$ cat src/rtl/cpu_types_pkg.sv
// Shared CPU types: word width, RAM handshake state and the memory arbiter's grant state.
package cpu_types_pkg;

    typedef logic [31:0] word_t;

    typedef enum logic [1:0] {
        FREE   = 2'd0,
        BUSY   = 2'd1,
        ACCESS = 2'd2,
        ERROR  = 2'd3
    } ramstate_t;

    typedef enum logic [1:0] {
        IDLE = 2'd0,
        IGNT = 2'd1,
        DGNT = 2'd2
    } arb_state_t;

endpackage

$ cat src/rtl/arb_streak_counter.sv
// Saturating up-counter with clear priority; flags when the configured limit is reached.
module arb_streak_counter #(
    parameter int WIDTH = 4,
    parameter int LIMIT = 4
) (
    input  logic clk,
    input  logic rst_n,
    input  logic inc,
    input  logic clr,
    output logic at_limit
);

    localparam logic [WIDTH-1:0] LIMIT_W = WIDTH'(LIMIT);

    logic [WIDTH-1:0] count_reg;
    logic [WIDTH-1:0] count_next;

    always_comb begin
        count_next = count_reg;
        if (clr) begin
            count_next = '0;
        end else if (inc && (count_reg < LIMIT_W)) begin
            count_next = count_reg + 1'b1;
        end
    end

    always_ff @(posedge clk or negedge rst_n) begin
        if (!rst_n) begin
            count_reg <= '0;
        end else begin
            count_reg <= count_next;
        end
    end

    assign at_limit = (count_reg == LIMIT_W);

endmodule

$ cat src/rtl/mem_arbiter.sv
// Shares one wait-stated RAM port between instruction fetch and data access, data first with a fetch streak guard.
// Optional MEM_ARBITER_STATS_EN adds icount/dcount/stallcount counters.
module mem_arbiter
    import cpu_types_pkg::*;
#(
    parameter int DSTREAK = 4
) (
    input  logic        CLK,
    input  logic        nRST,
    input  logic        iREN,
    input  logic [31:0] iaddr,
    output logic [31:0] iload,
    output logic        iwait,
    input  logic        dREN,
    input  logic        dWEN,
    input  logic [31:0] daddr,
    input  logic [31:0] dstore,
    output logic [31:0] dload,
    output logic        dwait,
    output logic        ramREN,
    output logic        ramWEN,
    output logic [31:0] ramaddr,
    output logic [31:0] ramstore,
    input  logic [31:0] ramload,
    input  logic [1:0]  ramstate
`ifdef MEM_ARBITER_STATS_EN
    ,
    output logic [31:0] icount,
    output logic [31:0] dcount,
    output logic [31:0] stallcount
`endif
);

    arb_state_t state_reg;
    arb_state_t state_next;
    ramstate_t  rs;
    logic       dreq;
    logic       access;
    logic       icomp;
    logic       dcomp;
    logic       streak_full;

    assign rs     = ramstate_t'(ramstate);
    assign dreq   = dREN | dWEN;
    assign access = (rs == ACCESS);
    assign icomp  = (state_reg == IGNT) && access && iREN;
    assign dcomp  = (state_reg == DGNT) && access && dreq;

    arb_streak_counter #(
        .WIDTH (4),
        .LIMIT (DSTREAK)
    ) u_streak (
        .clk      (CLK),
        .rst_n    (nRST),
        .inc      (dcomp & iREN),
        .clr      (icomp | ((state_reg == IDLE) & ~iREN)),
        .at_limit (streak_full)
    );

    always_ff @(posedge CLK or negedge nRST) begin
        if (!nRST) begin
            state_reg <= IDLE;
        end else begin
            state_reg <= state_next;
        end
    end

    always_comb begin
        state_next = state_reg;
        ramREN     = 1'b0;
        ramWEN     = 1'b0;
        ramaddr    = '0;
        ramstore   = '0;
        iload      = '0;
        dload      = '0;
        case (state_reg)
            IDLE: begin
                if (dreq && !(iREN && streak_full)) begin
                    state_next = DGNT;
                end else if (iREN) begin
                    state_next = IGNT;
                end
            end
            IGNT: begin
                ramREN  = 1'b1;
                ramaddr = iaddr;
                iload   = ramload;
                // BUSY/ERROR hold the grant; completion or a dropped request releases it
                if (access || !iREN) begin
                    state_next = IDLE;
                end
            end
            DGNT: begin
                ramaddr  = daddr;
                ramstore = dstore;
                dload    = ramload;
                ramWEN   = dWEN;
                ramREN   = ~dWEN;
                if (access || !dreq) begin
                    state_next = IDLE;
                end
            end
            default: begin
                state_next = IDLE;
            end
        endcase
    end

    // Waits are also forced low while reset is held, so a stalled requester sees no wait during reset
    assign iwait = nRST & iREN & ~((state_reg == IGNT) & access);
    assign dwait = nRST & dreq & ~((state_reg == DGNT) & access);

`ifdef MEM_ARBITER_STATS_EN
    logic [2:0] stat_inc;

    assign stat_inc = {iwait | dwait, dcomp, icomp};

    generate
        for (genvar gi = 0; gi < 3; gi++) begin : g_stat
            logic [31:0] cnt_reg;
            always_ff @(posedge CLK or negedge nRST) begin
                if (!nRST) begin
                    cnt_reg <= '0;
                end else if (stat_inc[gi]) begin
                    cnt_reg <= cnt_reg + 32'd1;
                end
            end
        end
    endgenerate

    assign icount     = g_stat[0].cnt_reg;
    assign dcount     = g_stat[1].cnt_reg;
    assign stallcount = g_stat[2].cnt_reg;
`endif

endmodule

$ cat config.mk
export PLATFORM = ihp-sg13g2
export DESIGN_NAME = mem_arbiter
export DESIGN_NICKNAME = d
export VERILOG_FILES = /design/src/rtl/cpu_types_pkg.sv /design/src/rtl/arb_streak_counter.sv /design/src/rtl/mem_arbiter.sv
export SDC_FILE = /design/constraint.sdc
export NUM_CORES = 1
export LEC_CHECK = 0
export ABC_AREA = 0
export BUFFER_PORTS_ARGS = -buffer_cell sg13g2_buf_2
export CORE_MARGIN = 20
export CORE_UTILIZATION = 31
export DETAILED_ROUTE_END_ITERATION = 7
export PLACE_DENSITY_LB_ADDON = 0.12
export SLEW_MARGIN = 5
export SYNTH_ARGS = -nofsm -noshare
export SYNTH_HDL_FRONTEND = slang
export SYNTH_SLANG_ARGS = --single-unit
$ cat constraint.sdc
create_clock -name CLK -period 2.9 [get_ports CLK]
set_input_delay 0.29 -clock CLK [delete_from_list [all_inputs] [get_ports CLK]]
set_output_delay 0.29 -clock CLK [all_outputs]
set_load 0.05 [all_outputs]
# Word-level counts from Yosys, hierarchy flattened
# Index checks and enable logic that the tools add are counted.
dict set report totals {
  out_inout_bits 132
  ff_bits 6
  inputBits 135
  elab_cells 53
}
dict set report classes {
  n_bitwise 14
  reduce_logical 15
  mux 13
  add_sub_neg 1
  magnitude_cmp 1
  n_eq_ne 7
}
# operator n
set ops {}
lappend ops {{32-bit two-way mux} 3}
lappend ops {{32-bit case mux with 2 select lines} 1}
lappend ops {{1-bit bitwise AND} 8}
lappend ops {{2-bit two-way mux} 4}
lappend ops {{4-bit two-way mux} 2}
lappend ops {{1-bit logical AND} 7}
lappend ops {{2-bit case mux with 3 select lines} 1}
lappend ops {{4-bit by 1-bit adder with 4-bit output (second input constant)} 1}
lappend ops {{2-bit equality test (second input constant)} 2}
lappend ops {{4-bit by 3-bit equality test with 1-bit output (second input constant)} 1}
lappend ops {{4-bit by 3-bit < comparator with 1-bit output (second input constant)} 1}
lappend ops {{2-bit inequality test (second input constant)} 2}
lappend ops {{1-bit NOT} 4}
lappend ops {{1-bit zero test} 3}
lappend ops {{3-bit by 2-bit inequality test with 1-bit output (second input constant)} 1}
lappend ops {{3-bit AND reduction} 1}
lappend ops {{2-bit by 1-bit equality test with 1-bit output (second input constant)} 1}
lappend ops {{2-bit zero test} 1}
lappend ops {{1-bit logical OR} 2}
lappend ops {{1-bit OR} 2}
lappend ops {{1-bit case mux with 2 select lines} 1}
lappend ops {{2-bit nonzero test} 1}
lappend ops {{1-bit two-way mux} 1}

# Logic depth before layout (Yosys ltp)
# Gate-level depths: netlist of run 1.
dict set report logic_depth {
  ltp_word 7
  depth_mapped 5
  depth_no_buf 4
}

# Modules after synthesis
# Synthesis of run 1 repeated with hierarchy kept, for this count alone.
dict set report hier_totals {
  hier_cells 219
  area_unflattened_um2 2286.7
}
# module instances cells_per_inst seq_area_each_um2 area_per_inst_um2
set modules_own_cells {}
lappend modules_own_cells {mem_arbiter 1 201 98.0 1951.0}
lappend modules_own_cells {arb_streak_counter 1 18 196.0 335.7}

# Worst setup path before layout of run 1
# OpenSTA, ideal clock, no wires.
dict set report synth_path {
  path_kind {register to output}
  from {register state_reg[0]}
  to {output port iwait}
  slack_ns 1.736
  t_required_ns 2.610
  arrival_time_ns 0.874
  stages_incl_launch_ff 5
  path_buffers 2
  path_cell_list {dfrbpq_1 -> nor2b_1 -> buf_2 -> buf_2 -> a21oi_1}
}
dict set report synth_between {
  elab_chain_cells 4
}
# item line
set synth_rtl {}
lappend synth_rtl {{start, declared} mem_arbiter.sv:34} ;# arb_state_t state_reg;
lappend synth_rtl {{start signal, assigned} mem_arbiter.sv:64} ;# state_reg <= state_next;
lappend synth_rtl {{2-bit by 1-bit equality test with 1-bit output} mem_arbiter.sv:110} ;# assign iwait = nRST & iREN & ~((state_reg == IGNT) & access);
lappend synth_rtl {{1-bit bitwise AND} mem_arbiter.sv:110}
lappend synth_rtl {{1-bit NOT} mem_arbiter.sv:110}
lappend synth_rtl {{1-bit bitwise AND} mem_arbiter.sv:110}
lappend synth_rtl {{end, declared} mem_arbiter.sv:13} ;# output logic iwait,
# No other way between the ends.

# Final worst setup path of run 1
dict set report layout_path {
  from {register state_reg[1]}
  to {output port ramaddr[27]}
}
dict set report layout_between {
  elab_chain_cells 2
  word_cells_on_any_way 3
  cone_classes {eq/ne: 2; mux: 1}
}
# item line
set layout_rtl {}
lappend layout_rtl {{2-bit equality test or 2-bit by 1-bit equality test with 1-bit output (tied branches)} mem_arbiter.sv:76} ;# case (state_reg)
lappend layout_rtl {{32-bit case mux with 2 select lines *} mem_arbiter.sv:76}
lappend layout_rtl {{end, declared} mem_arbiter.sv:22} ;# output logic [31:0] ramaddr,
# Mark *: on every way between the ends. The rest lies on a longest branch, timed or not.

==> out/metrics.cfg, run 1 <==
[power]
p_per_area_nw_per_um2 = 153
combPwrFrac = 0.751
power.share.clock = 0.079
switchingPower_mw = 0.381
leakage_nw = 159
p_seq_frac = 0.170
switching_share = 0.533
p_int_mw = 0.334
vdd_ir_drop_max_uv = 1570
finalPower_mw = 0.715

[global_routing]
grt_pass1_wl_mm = 18.7
grt_pass1_vias = 2288
grt.overflow.total = 0
grt_max_degree = 9
grt_usage = 0.114
antenna_found_initial = 0

[worst_setup_path]
critical-path-top-delay-family = buffers and inverters
rr_startpoint = state_reg[1]
critical_path_arrival_ps = 1480
startpoint = state_reg[1]
rr_worst_depth = 4
required_ps = 2610
path_max_fanout = 8
slowest_delay_ps = 210
cp_common_cell = buf_1
crit_type = register to output port
end_kind = output port
reg2reg_slack_ps = 1890
cp_cell_sequence = nor2b_2 > buf_1 > buf_1 > buf_1 > buf_1 > a22oi_1 > inv_1 > buf_2
crit_buf_inv = 6
start_kind = register
r2r-end = u_streak.count_reg[1]
worst_path_max_delay_cell = dfrbpq_1

[hold_path]
min_delay_path_depth = 1
min_path_type = register to register
hp-start = u_streak.count_reg[3]
min_to = u_streak.count_reg[3]

[cts]
clockBufferDepth = 2
hold_buffers = 0
ctsResizeCount = 0
cts.sinks = 6
cts-buffers-inserted = 3
clk_latency_ps = 160
cts_root_buf = buf_4
cts_tree = built
clkTransAtPathRegs_ps = 30
htreeDepth = 1
postCtsSetupRepairBufs = 0

[yosys]
yosys.cell_types.count = 22
synthCells = 220
netlist_area_sq_um = 2200
yosysTopAreaCell = and2_1
syn_avg_cell_area_sq_um = 9.99
ys_seq_area_frac = 0.134
synthFlopType = dfrbpq_1
ys_ff_latch = 6
yosys-top-cells-area = and2_1 (40%), a22oi_1 (16%), dfrbpq_1 (13%)
synth_fp_nets = 355
yosysTopAreaCellShare = 0.405
ys_warn_count = 1

[sta]
finalMaxSlewViolations = 0
setup_tns_ps = 0
relSlewSlack = 0.918
tightest_slew_ps = 207
post-route-period-util = 0.612
setup_ws_ps = 1130
clock.fmax_mhz = 564
final-hold-violation-count = 0
drv_fanout = 0
skew_ps = 2.57
setup_viol = 0
rsz0062_at_grt = no
holdWs_ps = 298
fin_crit_ps = 1770

[run]
drv_cap = 0

[final_layout]
drive_above_1_share = 0.548
diodes = 0
largest_register_ffs = 4
mostFrequentLayoutCells = buf_2 (266), and2_1 (98), inv_1 (35)
syn_to_final_growth_pct = 113
layout_commonest_cell = buf_2
nFillCells = 385
fin_util = 0.703
design_area_sq_um = 4680
fin_cells = 496
finalNetCount = 633

[route]
wl_per_cell_microns = 27.4
dr_wl_metal3_mm = 6.27
vias_per_cell = 4.71
dr_total_vias = 2338
wl_metal4_microns = 438
first_pass_iters = 4
wl_metal2_mm = 6.87
drc = 0
drt_iter0_markers = 98
ant_nets = 0
drt-total-wl_mm = 13.6

[placement]
dp_hpwl_mm = 12.6
dp_slack_ps = 1300
globalplace.congestion = 0.671
port_buffers = 266
place_inst = 493
place_area_sq_um = 4640

[status]
status = complete, no violations

[floorplan]
die_area_sq_um = 15400
rows = 21
dieWidth_microns = 124
core-area_sq_um = 6670
initial_utilization = 0.330
die_h_microns = 124
well_tap_count = 0
boundaryPins = 267

-- cells by family after synthesis --
group,after synthesis,share of synthesized area
flip-flops,6,0.134
buffers and inverters,53,0.155
AND/OR/NAND/NOR,120,0.510
AO/OA/AOI/OAI,41,0.201
-- synth_stat cells, types with 2 or more instances --
cell type and instances:
and4_1 2, dfrbpq_1 6, buf_2 7, a22oi_1 32, nand3_1 2, nand2_1 2, and2_1 98, nor2b_1 3
a21oi_1 6, inv_1 35, or2_1 2, buf_1 10, nor2_1 4, a21o_1 2, nor2b_2 2
-- worst max path at each step --
| stage | cells after the start | to | slack (ps) |
|---|---|---|---|
| global route | 8 | ramaddr[28] | 970 |
| finish | 8 | ramaddr[27] | 1130 |
| global placement | 8 | ramaddr[30] | 1340 |
| detailed placement | 8 | ramaddr[27] | 1300 |
| floorplan | 4 | iwait | 1740 |
| CTS | 8 | ramaddr[27] | 1130 |
-- metal layers --
metal,vias up,track usage,share of wire
Metal5,-,0,0
Metal4,0,0,0.032
Metal3,48,0.184,0.46
Metal2,1036,0.283,0.51
Metal1,1254,-,-
-- power by group through the flow --
stage	combinational, mW	clock (mW)	sequential [mW]
after floorplan	0.341	0	0.121
after global placement	0.533	0	0.122
after detailed placement	0.536	0	0.122
after CTS	0.538	0.0584	0.121
after global routing	0.562	0.0623	0.122
final	0.537	0.0566	0.121
-- final cells by class --
type / instances / area [sq um] / area share
timing repair buffer: 291 / 2590 / 0.554
multi-input combinational: 161 / 1560 / 0.333
sequential: 6 / 294 / 0.0627
inverter: 35 / 191 / 0.0407
clock buffer: 3 / 43.5 / 0.00930
Note: power is estimated with default switching activity, not from simulation.
==> run 2, diff against run 1 <==
CORE_UTILIZATION = 29   (was 31)
clock period = 1.8 ns   (was 2.9 ns; I/O delays follow)
==> run 2 against run 1 <==
Against the previous run:
- setup slack got worse by 760 ps
- register-to-register slack got worse by 1100 ps
- combinational power rose by 62%
- clock power is 62% higher
==> out/metrics.cfg, run 2 (same netlist as run 1, synthesis figures left out) <==
[status]
status = complete, no violations

[power]
p_int_mw = 0.540
switching_share = 0.532
vdd_ir_drop_max_uv = 2300
power.share.clock = 0.080
leakage_nw = 191
p_seq_frac = 0.169
combPwrFrac = 0.751
switchingPower_mw = 0.616
p_per_area_nw_per_um2 = 246

[final_layout]
fin_util = 0.652
largest_register_ffs = 4
layout_commonest_cell = buf_2
multiInputGateArea_sq_um = 1560
syn_to_final_growth_pct = 114
nFillCells = 431
fin_cells = 499
drive_above_1_share = 0.547
mostFrequentLayoutCells = buf_2 (267), and2_1 (98), inv_1 (35)
diodes = 0
finalNetCount = 636
seqCellArea_sq_um = 294

[cts]
clockBufferDepth = 2
postCtsSetupRepairBufs = 0
ctsResizeCount = 0
cts_root_buf = buf_4
clkTransAtPathRegs_ps = 30
cts.sinks = 6
htreeDepth = 1
hold_buffers = 0
cts_tree = built
cts-buffers-inserted = 3
clk_latency_ps = 160

[sta]
tightest_slew_ps = 214
clock.fmax_mhz = 698
rsz0062_at_grt = no
holdWs_ps = 230
fin_crit_ps = 1430
final-hold-violation-count = 0
setup_ws_ps = 367
skew_ps = 1.97
finalMaxSlewViolations = 0
setup_viol = 0
setup_tns_ps = 0
drv_fanout = 0
relSlewSlack = 0.915
post-route-period-util = 0.796

[worst_setup_path]
rr_worst_depth = 4
critical-path-top-delay-family = buffers and inverters
crit_type = register to output port
startpoint = state_reg[0]
rr_startpoint = state_reg[1]
reg2reg_slack_ps = 830
cp_cell_sequence = nor2b_1 > buf_1 > buf_1 > a22oi_1 > inv_1 > buf_2
worst_path_max_delay_cell = dfrbpq_1
r2r-end = u_streak.count_reg[1]
crit_buf_inv = 4
required_ps = 1620
start_kind = register
slowest_delay_ps = 250
endpoint = ramaddr[24]
critical_path_arrival_ps = 1250
cp_num_cells = 6
end_kind = output port
path_max_fanout = 8
cp_common_cell = buf_1

[route]
drc = 0
wl_per_cell_microns = 27.6
dr_total_vias = 2328
drt-total-wl_mm = 13.8
vias_per_cell = 4.67
ant_nets = 0
drt_iter0_markers = 81
first_pass_iters = 4

[floorplan]
initial_utilization = 0.304
well_tap_count = 0
die_h_microns = 127
die_area_sq_um = 16100
boundaryPins = 267
rows = 22
core-area_sq_um = 7220
dieWidth_microns = 127

[placement]
port_buffers = 266
dp_hpwl_mm = 12.7
place_inst = 496
dp_slack_ps = 523
globalplace.congestion = 0.680

[global_routing]
grt_max_degree = 9
grt.overflow.total = 0
grt_pass1_wl_mm = 18.7
grt_usage = 0.110
grt_pass1_vias = 2268
antenna_found_initial = 0

[hold_path]
min_path_type = primary input to register

[run]
drv_cap = 0

## run 2: cell count changes in the layout (fill, tap and decap cells not counted)
cell | previous run | this run
buf_1 | 25 | 27
buf_2 | 266 | 267
## run 2: layout make-up
class | count | share of cell area
Timing Repair Buffer | 294 | 0.556
Inverter | 35 | 0.0405
Sequential cell | 6 | 0.0624
Clock buffer | 3 | 0.00925
Multi-Input combinational cell | 161 | 0.332
## run 2: worst min-delay path by stage
stage | start | to | slack [ps] | depth (start not counted)
6_report | iREN | state_reg[0] | 230 | 3
5_1_grt | iREN | state_reg[0] | 230 | 3
4_1_cts | iREN | state_reg[0] | 220 | 3
3_5_place_dp | u_streak.count_reg[3] | u_streak.count_reg[3] | 280 | 1
3_3_place_gp | u_streak.count_reg[3] | u_streak.count_reg[3] | 280 | 1
2_1_floorplan | u_streak.count_reg[3] | u_streak.count_reg[3] | 270 | 1
## run 2: power groups by stage
stage	clock network, mW	registers, mW	logic (mW)
2_1_floorplan	0	0.196	0.550
3_3_place_gp	0	0.197	0.863
3_5_place_dp	0	0.197	0.868
4_1_cts	0.0947	0.195	0.870
5_1_grt	0.100	0.196	0.910
6_report	0.0919	0.196	0.869
## run 2: metal layers
layer	routed length, microns	vias up	GRT usage
Metal5	0	-	0
Metal4	306	0	0
Metal3	6550	40	0.183
Metal2	6930	1025	0.268
Metal1	-	1263	-
## run 2: through the flow
step / instance area, sq um / power (mW)
6_report: 4710 / 1.16
5_1_grt: 4710 / 1.21
4_1_cts: 4710 / 1.16
3_5_place_dp: 4660 / 1.07
3_3_place_gp: 4660 / 1.06
2_1_floorplan: 2200 / 0.746
## run 2: worst min-delay path: cells and delay by family
| kind | cells | cell delay, ps |
|---|---|---|
| buffers and inverters | 1 | 80 |
| AND/OR/NAND/NOR | 1 | 50 |
| AO/OA/AOI/OAI | 1 | 40 |
==> run 3, diff against run 2 <==
CORE_UTILIZATION = 26   (was 29)
clock period = 1.26 ns   (was 1.8 ns; I/O delays follow)
==> run 3 against run 2 <==
Against the previous run:
- non-clock buffer count rose by 5
- global-route usage fell by 0.85 points
- design area rose by 2.4%
- total power rose by 46%
- clock power rose by 40%
- die area rose by 7.8%
- via count rose by 0.26%
- largest cell class unchanged
- largest power group unchanged
- highest routed layer unchanged
==> out/metrics.cfg, run 3 (same netlist as run 1, synthesis figures left out) <==
[floorplan]
die_h_microns = 132
die_area_sq_um = 17400
boundaryPins = 267
rows = 23
initial_utilization = 0.276
dieWidth_microns = 132
core-area_sq_um = 7970
well_tap_count = 0

[final_layout]
drive_above_1_share = 0.581
layout_commonest_cell = buf_2
mostFrequentLayoutCells = buf_2 (279), and2_1 (98), inv_1 (35)
fin_cells = 504
design_area_sq_um = 4820
finalNetCount = 641
diodes = 0
largest_register_ffs = 4
nFillCells = 522
syn_to_final_growth_pct = 119
fin_util = 0.605

[hold_path]
min_to = state_reg[0]
min_path_type = primary input to register
min_delay_path_depth = 3
hp-start = iREN

[route]
vias_per_cell = 4.63
wl_per_cell_microns = 27.8
ant_nets = 0
drt-total-wl_mm = 14.0
wl_metal4_microns = 280
dr_total_vias = 2334
dr_wl_metal3_mm = 6.39
wl_metal2_mm = 7.32
first_pass_iters = 4
drc = 0
drt_iter0_markers = 115

[sta]
clock.fmax_mhz = 840
final-hold-violation-count = 0
setup_ws_ps = 69.1
drv_fanout = 0
post-route-period-util = 0.945
fin_crit_ps = 1190
rsz0062_at_grt = yes
setup_viol = 0
skew_ps = 0.130
finalMaxSlewViolations = 0
tightest_slew_ps = 203
relSlewSlack = 0.919

[worst_setup_path]
start_kind = register
critical_path_arrival_ps = 1060
r2r-end = u_streak.count_reg[1]
reg2reg_slack_ps = 180
rr_worst_depth = 6
end_kind = output port
rr_startpoint = state_reg[1]
required_ps = 1130
crit_type = register to output port
path_max_fanout = 8

[placement]
port_buffers = 266
dp_hpwl_mm = 12.8
dp_slack_ps = 85.6
globalplace.congestion = 0.660
place_inst = 499
place_area_sq_um = 4700

[run]
drv_cap = 0

[cts]
htreeDepth = 1
cts.sinks = 6
clockBufferDepth = 2
cts_root_buf = buf_4
clk_latency_ps = 160
clkTransAtPathRegs_ps = 30
cts_tree = built
cts-buffers-inserted = 3
hold_buffers = 0

[status]
status = complete, no violations

[power]
leakage_nw = 224
vdd_ir_drop_max_uv = 2380
finalPower_mw = 1.68
p_per_area_nw_per_um2 = 350

[global_routing]
grt_pass1_vias = 2331
grt_max_degree = 9
grt_usage = 0.102
grt_pass1_wl_mm = 18.9
antenna_found_initial = 0
grt.overflow.total = 0

==> run 3: power breakdown <==
group          total, mW  internal, mW  switching [mW]
Combinational       1.27         0.441           0.834
Clock              0.129        0.0866          0.0425
Sequential         0.281         0.272         0.00859
Total               1.68         0.800           0.885
==> run 3: worst max-delay path, stage by stage (launching register included) <==
cell and delay, ps:
dfrbpq_2 200, nor2b_2 170, buf_2 150, buf_2 130, and2_1 110, buf_2 150
==> run 3: worst max path at each step <==
stage / startpoint / to / slack [ps] / cells after the start
after detailed placement: state_reg[0] / ramaddr[30] / 90 / 6
after CTS: state_reg[0] / iload[19] / -30 / 5
after global placement: state_reg[1] / ramstore[8] / 120 / 5
after global routing: state_reg[1] / ramstore[8] / -10 / 5
final: state_reg[1] / ramstore[8] / 70 / 5
after floorplan: state_reg[0] / iwait / 260 / 4
==> run 3: per-layer routing <==
| layer | share of wire | global-route usage | vias to the layer above |
|---|---|---|---|
| Metal2 | 0.52 | 0.250 | 1029 |
| Metal3 | 0.46 | 0.166 | 33 |
| Metal1 | - | - | 1272 |
| Metal5 | 0 | 0 | - |
| Metal4 | 0.020 | 0 | 0 |
==> run 3: repair_timing <==
item                                    CTS  global route
setup buffers                             1             1
endpoints found under the setup margin   49            99
gates resized for setup                   7            17
==> run 3: area by class of cell <==
type / count / area [sq um] / area share
Inverter: 35 / 191 / 0.0395
Multi-Input combinational cell: 161 / 1570 / 0.325
Sequential cell: 6 / 298 / 0.0617
Timing Repair Buffer: 299 / 2720 / 0.565
Clock buffer: 3 / 43.5 / 0.00904
==> run 3: stage by stage <==
step	setup TNS, ps	hold slack, ps
final	0	181
after global routing	-19.4	195
after CTS	-630	179
after detailed placement	0	282
after global placement	0	277
after floorplan	0	223
